`config.mk`:
```
export PLATFORM = ihp-sg13g2
export DESIGN_NAME = sipo_packer
export DESIGN_NICKNAME = d
export VERILOG_FILES = /design/src/rtl/sipo_packer.sv
export SDC_FILE = /design/constraint.sdc
export NUM_CORES = 1
export LEC_CHECK = 0
export BUFFER_PORTS_ARGS = -buffer_cell sg13g2_buf_4
export CORE_MARGIN = 20
export CORE_UTILIZATION = 35
export DETAILED_ROUTE_END_ITERATION = 7
export PLACE_DENSITY = 0.54
export SLEW_MARGIN = 5
export SYNTH_ARGS = -nofsm -noshare
export SYNTH_HDL_FRONTEND = slang
export SYNTH_SLANG_ARGS = --single-unit
```
`constraint.sdc`:
```
create_clock -name clk -period 1.9 [get_ports clk]
set_input_delay 0.095 -clock clk [delete_from_list [all_inputs] [get_ports clk]]
set_output_delay 0.095 -clock clk [all_outputs]
set_load 0.1 [all_outputs]
```
`src/rtl/sipo_packer.sv`:
```
// Serial-in/parallel-out packer: assembles IN_WIDTH-bit beats into WORD_WIDTH-bit words
// aligned by a sync marker, presented on a one-entry valid/ready output register.
module sipo_packer #(
  parameter int IN_WIDTH   = 1,
  parameter int WORD_WIDTH = 8,
  parameter int MSB_FIRST  = 1
) (
  input  logic                  clk,
  input  logic                  rst,
  input  logic [IN_WIDTH-1:0]   in_data,
  input  logic                  in_valid,
  input  logic                  in_sync,
  output logic [WORD_WIDTH-1:0] out_data,
  output logic                  out_valid,
  input  logic                  out_ready,
  output logic                  locked,
  output logic                  sync_err,
  output logic                  overflow
);

  localparam int BEATS = WORD_WIDTH / IN_WIDTH;
  localparam int CNT_W = $clog2(BEATS);
  localparam logic [CNT_W-1:0] LAST_BEAT = CNT_W'(BEATS - 1);

  typedef enum logic {HUNT = 1'b0, PACK = 1'b1} state_t;

  state_t                state_q, state_d;
  logic [CNT_W-1:0]      cnt_q, cnt_d;
  logic [WORD_WIDTH-1:0] acc_q, acc_d;
  logic [WORD_WIDTH-1:0] out_data_q, out_data_d;
  logic                  out_valid_q, out_valid_d;
  logic                  locked_q, locked_d;
  logic                  sync_err_q, sync_err_d;
  logic                  overflow_q, overflow_d;

  logic [CNT_W-1:0]      slot;
  logic [WORD_WIDTH-1:0] merged;

  // A sync beat always restarts at slice 0 on a clean accumulator.
  always_comb begin
    slot   = in_sync ? '0 : cnt_q;
    merged = in_sync ? '0 : acc_q;
    for (int k = 0; k < BEATS; k++) begin
      if (slot == CNT_W'(k)) begin
        merged[((MSB_FIRST != 0) ? (WORD_WIDTH - (k + 1) * IN_WIDTH) : (k * IN_WIDTH)) +: IN_WIDTH] = in_data;
      end
    end
  end

  always_comb begin
    state_d     = state_q;
    cnt_d       = cnt_q;
    acc_d       = acc_q;
    out_data_d  = out_data_q;
    out_valid_d = out_valid_q && !out_ready;
    sync_err_d  = 1'b0;
    overflow_d  = 1'b0;

    if (in_valid) begin
      if (in_sync) begin
        sync_err_d = (state_q == PACK) && (cnt_q != '0);
        state_d    = PACK;
        cnt_d      = CNT_W'(1);
        acc_d      = merged;
      end else if (state_q == PACK) begin
        if (cnt_q == LAST_BEAT) begin
          cnt_d = '0;
          acc_d = '0;
          // Load when empty or when the held word drains this same cycle.
          if (!out_valid_q || out_ready) begin
            out_data_d  = merged;
            out_valid_d = 1'b1;
          end else begin
            overflow_d = 1'b1;
          end
        end else begin
          cnt_d = cnt_q + CNT_W'(1);
          acc_d = merged;
        end
      end
    end

    locked_d = (state_d == PACK);
  end

  always_ff @(posedge clk) begin
    if (rst) begin
      state_q     <= HUNT;
      cnt_q       <= '0;
      acc_q       <= '0;
      out_data_q  <= '0;
      out_valid_q <= 1'b0;
      locked_q    <= 1'b0;
      sync_err_q  <= 1'b0;
      overflow_q  <= 1'b0;
    end else begin
      state_q     <= state_d;
      cnt_q       <= cnt_d;
      acc_q       <= acc_d;
      out_data_q  <= out_data_d;
      out_valid_q <= out_valid_d;
      locked_q    <= locked_d;
      sync_err_q  <= sync_err_d;
      overflow_q  <= overflow_d;
    end
  end

  assign out_data  = out_data_q;
  assign out_valid = out_valid_q;
  assign locked    = locked_q;
  assign sync_err  = sync_err_q;
  assign overflow  = overflow_q;

endmodule

```
# After elaboration in Yosys (flattened, before gate mapping)
# Index checks and enable logic that the tools add are counted.
# classes
n_reduce_logical	13
n_mux	22
add_sub_neg	1
bitwise_logic	4
eq_ne	8
# op_table
operator	n
$mux W8	4
$eq A3 B3 Y1 const B	5
$mux W1	14
$mux W3	4
$eq A3 B2 Y1 const B	2
$reduce_and A5 Y1	1
$reduce_or A5 Y1	1
$not A1 Y1	4
$reduce_and A2 Y1	2
$add A3 B1 Y3 const B	1
$eq A3 B1 Y1 const B	1
$logic_not A3 Y1	1
$reduce_bool A3 Y1	1
$reduce_or A3 Y1	1
$logic_and A1 B1 Y1	2
$logic_not A1 Y1	2
$reduce_bool A2 Y1	1
$logic_or A1 B1 Y1	1
# totals
register_bits	23
input_bits	6
output_inout_bits	12

# Depth between registers and ports, before layout
# Gate-level depths: netlist of run 1.
# depth
word_depth	7
depth_mapped	6

# Least setup slack after synthesis of run 1
# OpenSTA, ideal clock, no wires.
# synth_timing
path_type	register to register
from	reg, netlist name locked
to	reg out_data_q[3] (netlist: out_data[3])
arrival_ns	1.227
setup_slack_ns	0.548
setup_ns	0.124
required_ns	1.776
stages_incl_launch_ff	6
path_buffers	1
path_cell_list	dfrbpq_1 -> nand2_1 -> nor4_2 -> buf_8 -> o21ai_1 -> a21oi_2
# synth_lines
element	line_no	text
end signal: assignment	100	out_data_q <= out_data_d;
end: declaration	30	logic [WORD_WIDTH-1:0] out_data_q, out_data_d;

==> metrics.cfg, run 1 <==
[outcome]
status = finished, final reports clean

[clocking]
clock-sinks = 22
ctsResizeCount = 0
cts_buffer_depth = 2
cts_setup_buffers = 0
cts_tree = built
cts_hold_buf = 0
cts_root_buffer = buf_4
htree_levels = 2
cts_buffers = 5
clkSlewWorstSetupHoldPaths_ns = 0.05
clkLatencyLatePin_ns = 0.19

[final_layout]
layout-drive-gt1-share_pct = 17.3
seq_area_sq_mm = 0.00108
multi_input_area_sq_um = 797
syn2layout_area_growth_pct = 22.2
fin_nets = 168
insertedDiodeCount = 0
fill_cells = 344
final_cells = 162

[global_routing]
grt_overflow = 0
grt_pass1_wl_um = 5200
antenna_found_initial = 0
grt_util_all_layers_pct = 3.57
grt_start_max_net_pins = 9
grt_pass1_vias = 872

[logic_synthesis]
synthCells = 117
synth_seq_area_share_pct = 53.5
synth.area.top_cells = dfrbpq_1, o21ai_1, mux2_1
synth_top_cell_by_area = dfrbpq_1
synthTopCellsByCount = dfrbpq_1, o21ai_1, nor2_1
yosysWarnings = 1
ys.flop_type = dfrbpq_1
synth-seq-cells = 22
syn_avg_cell_area_sq_um = 17.2
mappedNetlistArea_sq_mm = 0.00201
synth.most_common_cell = dfrbpq_1
yosys.area.top_type_share_pct = 53.5
synth_cell_types = 25

[route]
drcViolationCount = 0
viasPerCell = 5.36
drt_first_pass_iters = 3
drtIter0Drc = 47
wl_metal2_um = 1760
wl_metal4_um = 33
dr_total_vias = 869
ant_nets = 0
wl_metal3_um = 1470
routedWlPerCell_um = 20.1
wirelength_um = 3260

[worst_setup_path]
critPathRequiredTime_ns = 1.98
critPathArrivalTime_ns = 1.27
max_stage_delay_ns = 0.29
crit_chain = nand2_1 -> nor4_2 -> buf_1 -> nor2b_1 -> nor2_1
path_class = reg2reg
startpoint_type = flip-flop
critPathCaptureType = flip-flop
critPathMaxFanout = 8
slowest_stage = nor4_2

[timing]
fmax_ghz = 0.842
fin_crit_ns = 1.19
drv_fanout = 0
tns_ns = 0
relSlewSlack_pct = 84.6
setup-violations-final = 0
worst_clock_skew_ns = 0.00281
final_hold_viol_count = 0
rsz0062_at_grt = no
tightest_slew_ns = 0.385
slew_viol_final = 0
period_share_pct = 62.5

[die]
rows = 19
start_util_pct = 37.2
die-area_sq_mm = 0.0134
pin_count = 18
die_w_um = 116
tap_cells = 0
core-area_sq_mm = 0.00541
die_y_um = 116

[place]
gp_congestion = 0.477
port_buffers = 17
dpl.cell_count = 155
hpwl_um = 2600

[pwr]
peakVddDrop_v = 0.00215
power.total_uw = 887
leakage_nw = 192
p_per_area_mw_per_mm2 = 360

[job]
drv_cap = 0

[min_path]
hold_path_class = in2reg

worst max-delay path: cells and delay by family, from the launching register on:
| family | cells | cell delay, ns |
|---|---|---|
| and+or+nand+nor | 4 | 0.62 |
| DFF | 1 | 0.22 |
| buffers and inverters | 1 | 0.24 |
worst paths after layout:
check | end | cells past startpoint | startpoint | slack, ns
max | out_data[2] | 5 | locked | 0.71
min | cnt_q[0] | 2 | rst | 0.06
max reg2reg | out_data[2] | 5 | locked | 0.71
min reg2reg | acc_q[6] | 2 | acc_q[6] | 0.29
power by group:
part	switching (mW)	internal (mW)
sequential	0.00286	0.631
combinational	0.0324	0.0177
clock	0.103	0.100
total	0.138	0.748
state kept, by name, summed over array words and instances, names as in the netlist:
signal / count
cnt_q: 3
out_data: 8
acc_q: 7
out_valid: 1
locked: 1
sync_err: 1
overflow: 1
cell families (layout without fill, tap and decap cells):
logic type,count (synthesis),count (layout),synth area share (%)
buf+inv,15,39,6.58
simple gates,45,45,20.6
flops,22,22,53.5
compound gates,29,29,14.4
mux,5,5,4.50
other cells,1,22,0.360
cells in the final DEF, fill, tap and decap left out, drive strengths merged:
master | Yosys | final
and2 | 2 | 2
inv | 8 | 10
nand2 | 9 | 9
a21oi | 12 | 12
a22oi | 4 | 4
nand3 | 3 | 3
o21ai | 12 | 12
a21o | 1 | 1
nor2b | 4 | 4
and3 | 2 | 2
mux2 | 5 | 5
nor3 | 3 | 3
nand2b | 4 | 4
nor2 | 10 | 10
tiehi | 1 | 22
buf | 7 | 29
nor4 | 5 | 5
nand3b | 3 | 3
dfrbpq | 22 | 22
through the flow:
step                hold WS, ns  worst slack, ns  cell area (sq um)  utilization [%]
floorplan                 0.155            0.548               2170                -
global placement          0.258            0.782               2380             43.9
detailed placement        0.260            0.726               2380             43.9
CTS                      0.0485            0.716               2460             45.5
global route             0.0488            0.617               2460             45.5
finish                   0.0567            0.712               2460             45.5
per-layer routing:
metal	vias up	track usage, %	part of all wire, %
Metal2	375	9.00	54
Metal3	6	5.70	45
Metal4	0	0	1.0
Metal1	488	-	-
Metal5	-	0	0
cell type report:
class / instances / share of cell area [%]
clock buffers: 5 / 2.95
clock inverters: 2 / 0.442
inverters: 8 / 1.84
multi-input cells: 79 / 32.4
flip-flops and latches: 22 / 43.8
tie cells: 22 / 6.49
repair buffers: 24 / 12.1
No activity file was read; power rests on OpenSTA's default activity.
==> run 2: changes to the inputs <==
--- a/config.mk
+++ b/config.mk
@@ -5,11 +5,12 @@
 export SDC_FILE = /design/constraint.sdc
 export NUM_CORES = 1
 export LEC_CHECK = 0
+export ABC_AREA = 1
 export BUFFER_PORTS_ARGS = -buffer_cell sg13g2_buf_4
 export CORE_MARGIN = 20
 export CORE_UTILIZATION = 35
 export DETAILED_ROUTE_END_ITERATION = 7
-export PLACE_DENSITY = 0.54
+export PLACE_DENSITY = 0.53
 export SLEW_MARGIN = 5
 export SYNTH_ARGS = -nofsm -noshare
 export SYNTH_HDL_FRONTEND = slang
==> constraint.sdc (replaced) <==
create_clock -name clk -period 1.17 [get_ports clk]
set_input_delay 0.0585 -clock clk [delete_from_list [all_inputs] [get_ports clk]]
set_output_delay 0.0585 -clock clk [all_outputs]
set_load 0.1 [all_outputs]
==> metrics.cfg, run 2 <==
[clocking]
clkLatencyLatePin_ns = 0.20
cts_buffer_depth = 2
cts_buffers = 5
clock-sinks = 23
clkSlewWorstSetupHoldPaths_ns = 0.05
htree_levels = 2
ctsResizeCount = 0
cts_root_buffer = buf_4
cts_tree = built

[pwr]
p_per_area_mw_per_mm2 = 547
power.total_mw = 1.54
leakage_nw = 214
peakVddDrop_v = 0.00760

[worst_setup_path]
critPathRequiredTime_ns = 1.24
startpoint_type = flip-flop
critPathCaptureType = flip-flop
critPathArrivalTime_ns = 1.11
critPathMaxFanout = 8
path_class = reg2reg

[timing]
slew_viol_final = 0
setup-violations-final = 0
drv_fanout = 0
relSlewSlack_pct = 91.4
tns_ns = 0
rsz0062_at_grt = no
worst_clock_skew_ns = 0.00439
final_hold_viol_count = 0
fmax_ghz = 0.959
fin_crit_ns = 1.04
tightest_slew_ns = 0.215
period_share_pct = 89.1

[route]
wl_metal2_um = 2050
drt_first_pass_iters = 4
routed.top_layer = Metal4
wirelength_um = 3940
wl_metal4_um = 61
viasPerCell = 5.22
routedWlPerCell_um = 19.1
drtIter0Drc = 39
dr_total_vias = 1075
ant_nets = 0
wl_metal3_um = 1830
drcViolationCount = 0

[logic_synthesis]
synth_top_cell_by_area = dfrbpq_1
ys.flop_type = dfrbpq_1
yosys.area.top_type_share_pct = 48.9
synth.most_common_cell = nand2_1
synthTopCellsByCount = nand2_1, dfrbpq_1, nand3_1
synth-seq-cells = 23
synth.area.top_cells = dfrbpq_1, nand2_1, nand3_1
syn_avg_cell_area_sq_um = 15.0
yosysWarnings = 1
mappedNetlistArea_sq_mm = 0.00231
synth_cell_types = 21
synthCells = 154
synth_seq_area_share_pct = 48.9

[place]
port_buffers = 17
hpwl_um = 3150
gp_congestion = 0.480

[die]
die_y_um = 121
tap_cells = 0
die_w_um = 121
core-area_sq_mm = 0.00610
start_util_pct = 37.8
rows = 20
pin_count = 18
die-area_sq_mm = 0.0147

[final_layout]
insertedDiodeCount = 0
fin_nets = 211
final_common_cell = nand2_1
mostFrequentLayoutCells = nand2_1, tiehi, dfrbpq_1, buf_4, nand3_1
syn2layout_area_growth_pct = 22.0
layout-drive-gt1-share_pct = 23.3

[global_routing]
grt_overflow = 0
grt_util_all_layers_pct = 4.16
grt_pass1_wl_um = 6570
grt_pass1_vias = 1131
antenna_found_initial = 0
grt_start_max_net_pins = 9

[job]
drv_cap = 0

[outcome]
status = finished, final reports clean

[min_path]
hold_path_class = in2reg

run 2: cell count changes in the layout (fill, tap and decap cells not counted), sizes merged, moves of 3 or more:
cell	previous run	this run
a21oi	12	16
nand3	3	14
nand2	9	42
nand4	0	3
nor2	10	18
nand2b	4	9
a22oi	4	0
nand3b	3	0
mux2	5	0
buf	29	32
nor4	5	0
o21ai	12	4
run 2: power by group:
part | total (mW) | internal (mW) | switching (mW)
Clock | 0.365 | 0.180 | 0.185
Combinational | 0.0934 | 0.0284 | 0.0650
Sequential | 1.08 | 1.07 | 0.00730
run 2: worst max-delay path: stages, from the launching register on:
cell and delay, ns:
dfrbpq_1 0.26, nand2_2 0.11, nor2_2 0.08, nand4_1 0.15, buf_1 0.15, nand2b_1 0.05
nand2_1 0.05, nor2_1 0.07
run 2: logic make-up after synthesis:
family	count (synthesis)	synth area share [%]
and+or+nand+nor	95	36.3
DFF	23	48.9
AOI/OAI and AO/OA	20	8.81
buffers and inverters	15	5.66
other	1	0.315
run 2: through the flow:
| step | hold slack (ns) | instances | cell area, sq um | util (%) | setup WS (ns) |
|---|---|---|---|---|---|
| after floorplan | 0.170 | 176 | 2470 | - | 0.0496 |
| final | 0.0504 | 206 | 2810 | 46.2 | 0.127 |
| after detailed placement | 0.216 | 196 | 2700 | 44.3 | 0.111 |
| after global placement | 0.215 | 196 | 2700 | 44.3 | 0.161 |
| after global routing | 0.0399 | 206 | 2810 | 46.2 | 0.0192 |
| after CTS | 0.00129 | 204 | 2790 | 45.8 | 0.0865 |
run 2: final cells by class:
class / instances / area [sq um]
fill: 392 / 3280
inverter: 11 / 61.7
clock inverter: 1 / 5.44
tie: 23 / 167
timing repair buffer: 26 / 323
clock buffer: 7 / 87.1
multi-input combinational: 115 / 1040
sequential: 23 / 1130
run 2: path summary, 6_finish.rpt:
| kind | start | endpoint | slack, ns | depth (start not counted) |
|---|---|---|---|---|
| worst max-delay path | cnt_q[1] | out_data[1] | 0.13 | 7 |
| worst min-delay path | in_valid | sync_err | 0.05 | 3 |
| worst max register to register | cnt_q[1] | out_data[1] | 0.13 | 7 |
| worst min register to register | acc_q[0] | acc_q[0] | 0.29 | 2 |
run 2: timing repair:
action / CTS / global route
hold buffers: 0 / 1
endpoints found under the hold margin: 0 / 1
setup endpoints to repair: 0 / 6
setup buffers: 0 / 1
run 2: routing by layer:
metal / GRT usage, % / vias to the layer above
Metal5: 0 / -
Metal4: 0 / 0
Metal3: 6.85 / 10
Metal2: 10.2 / 471
Metal1: - / 594
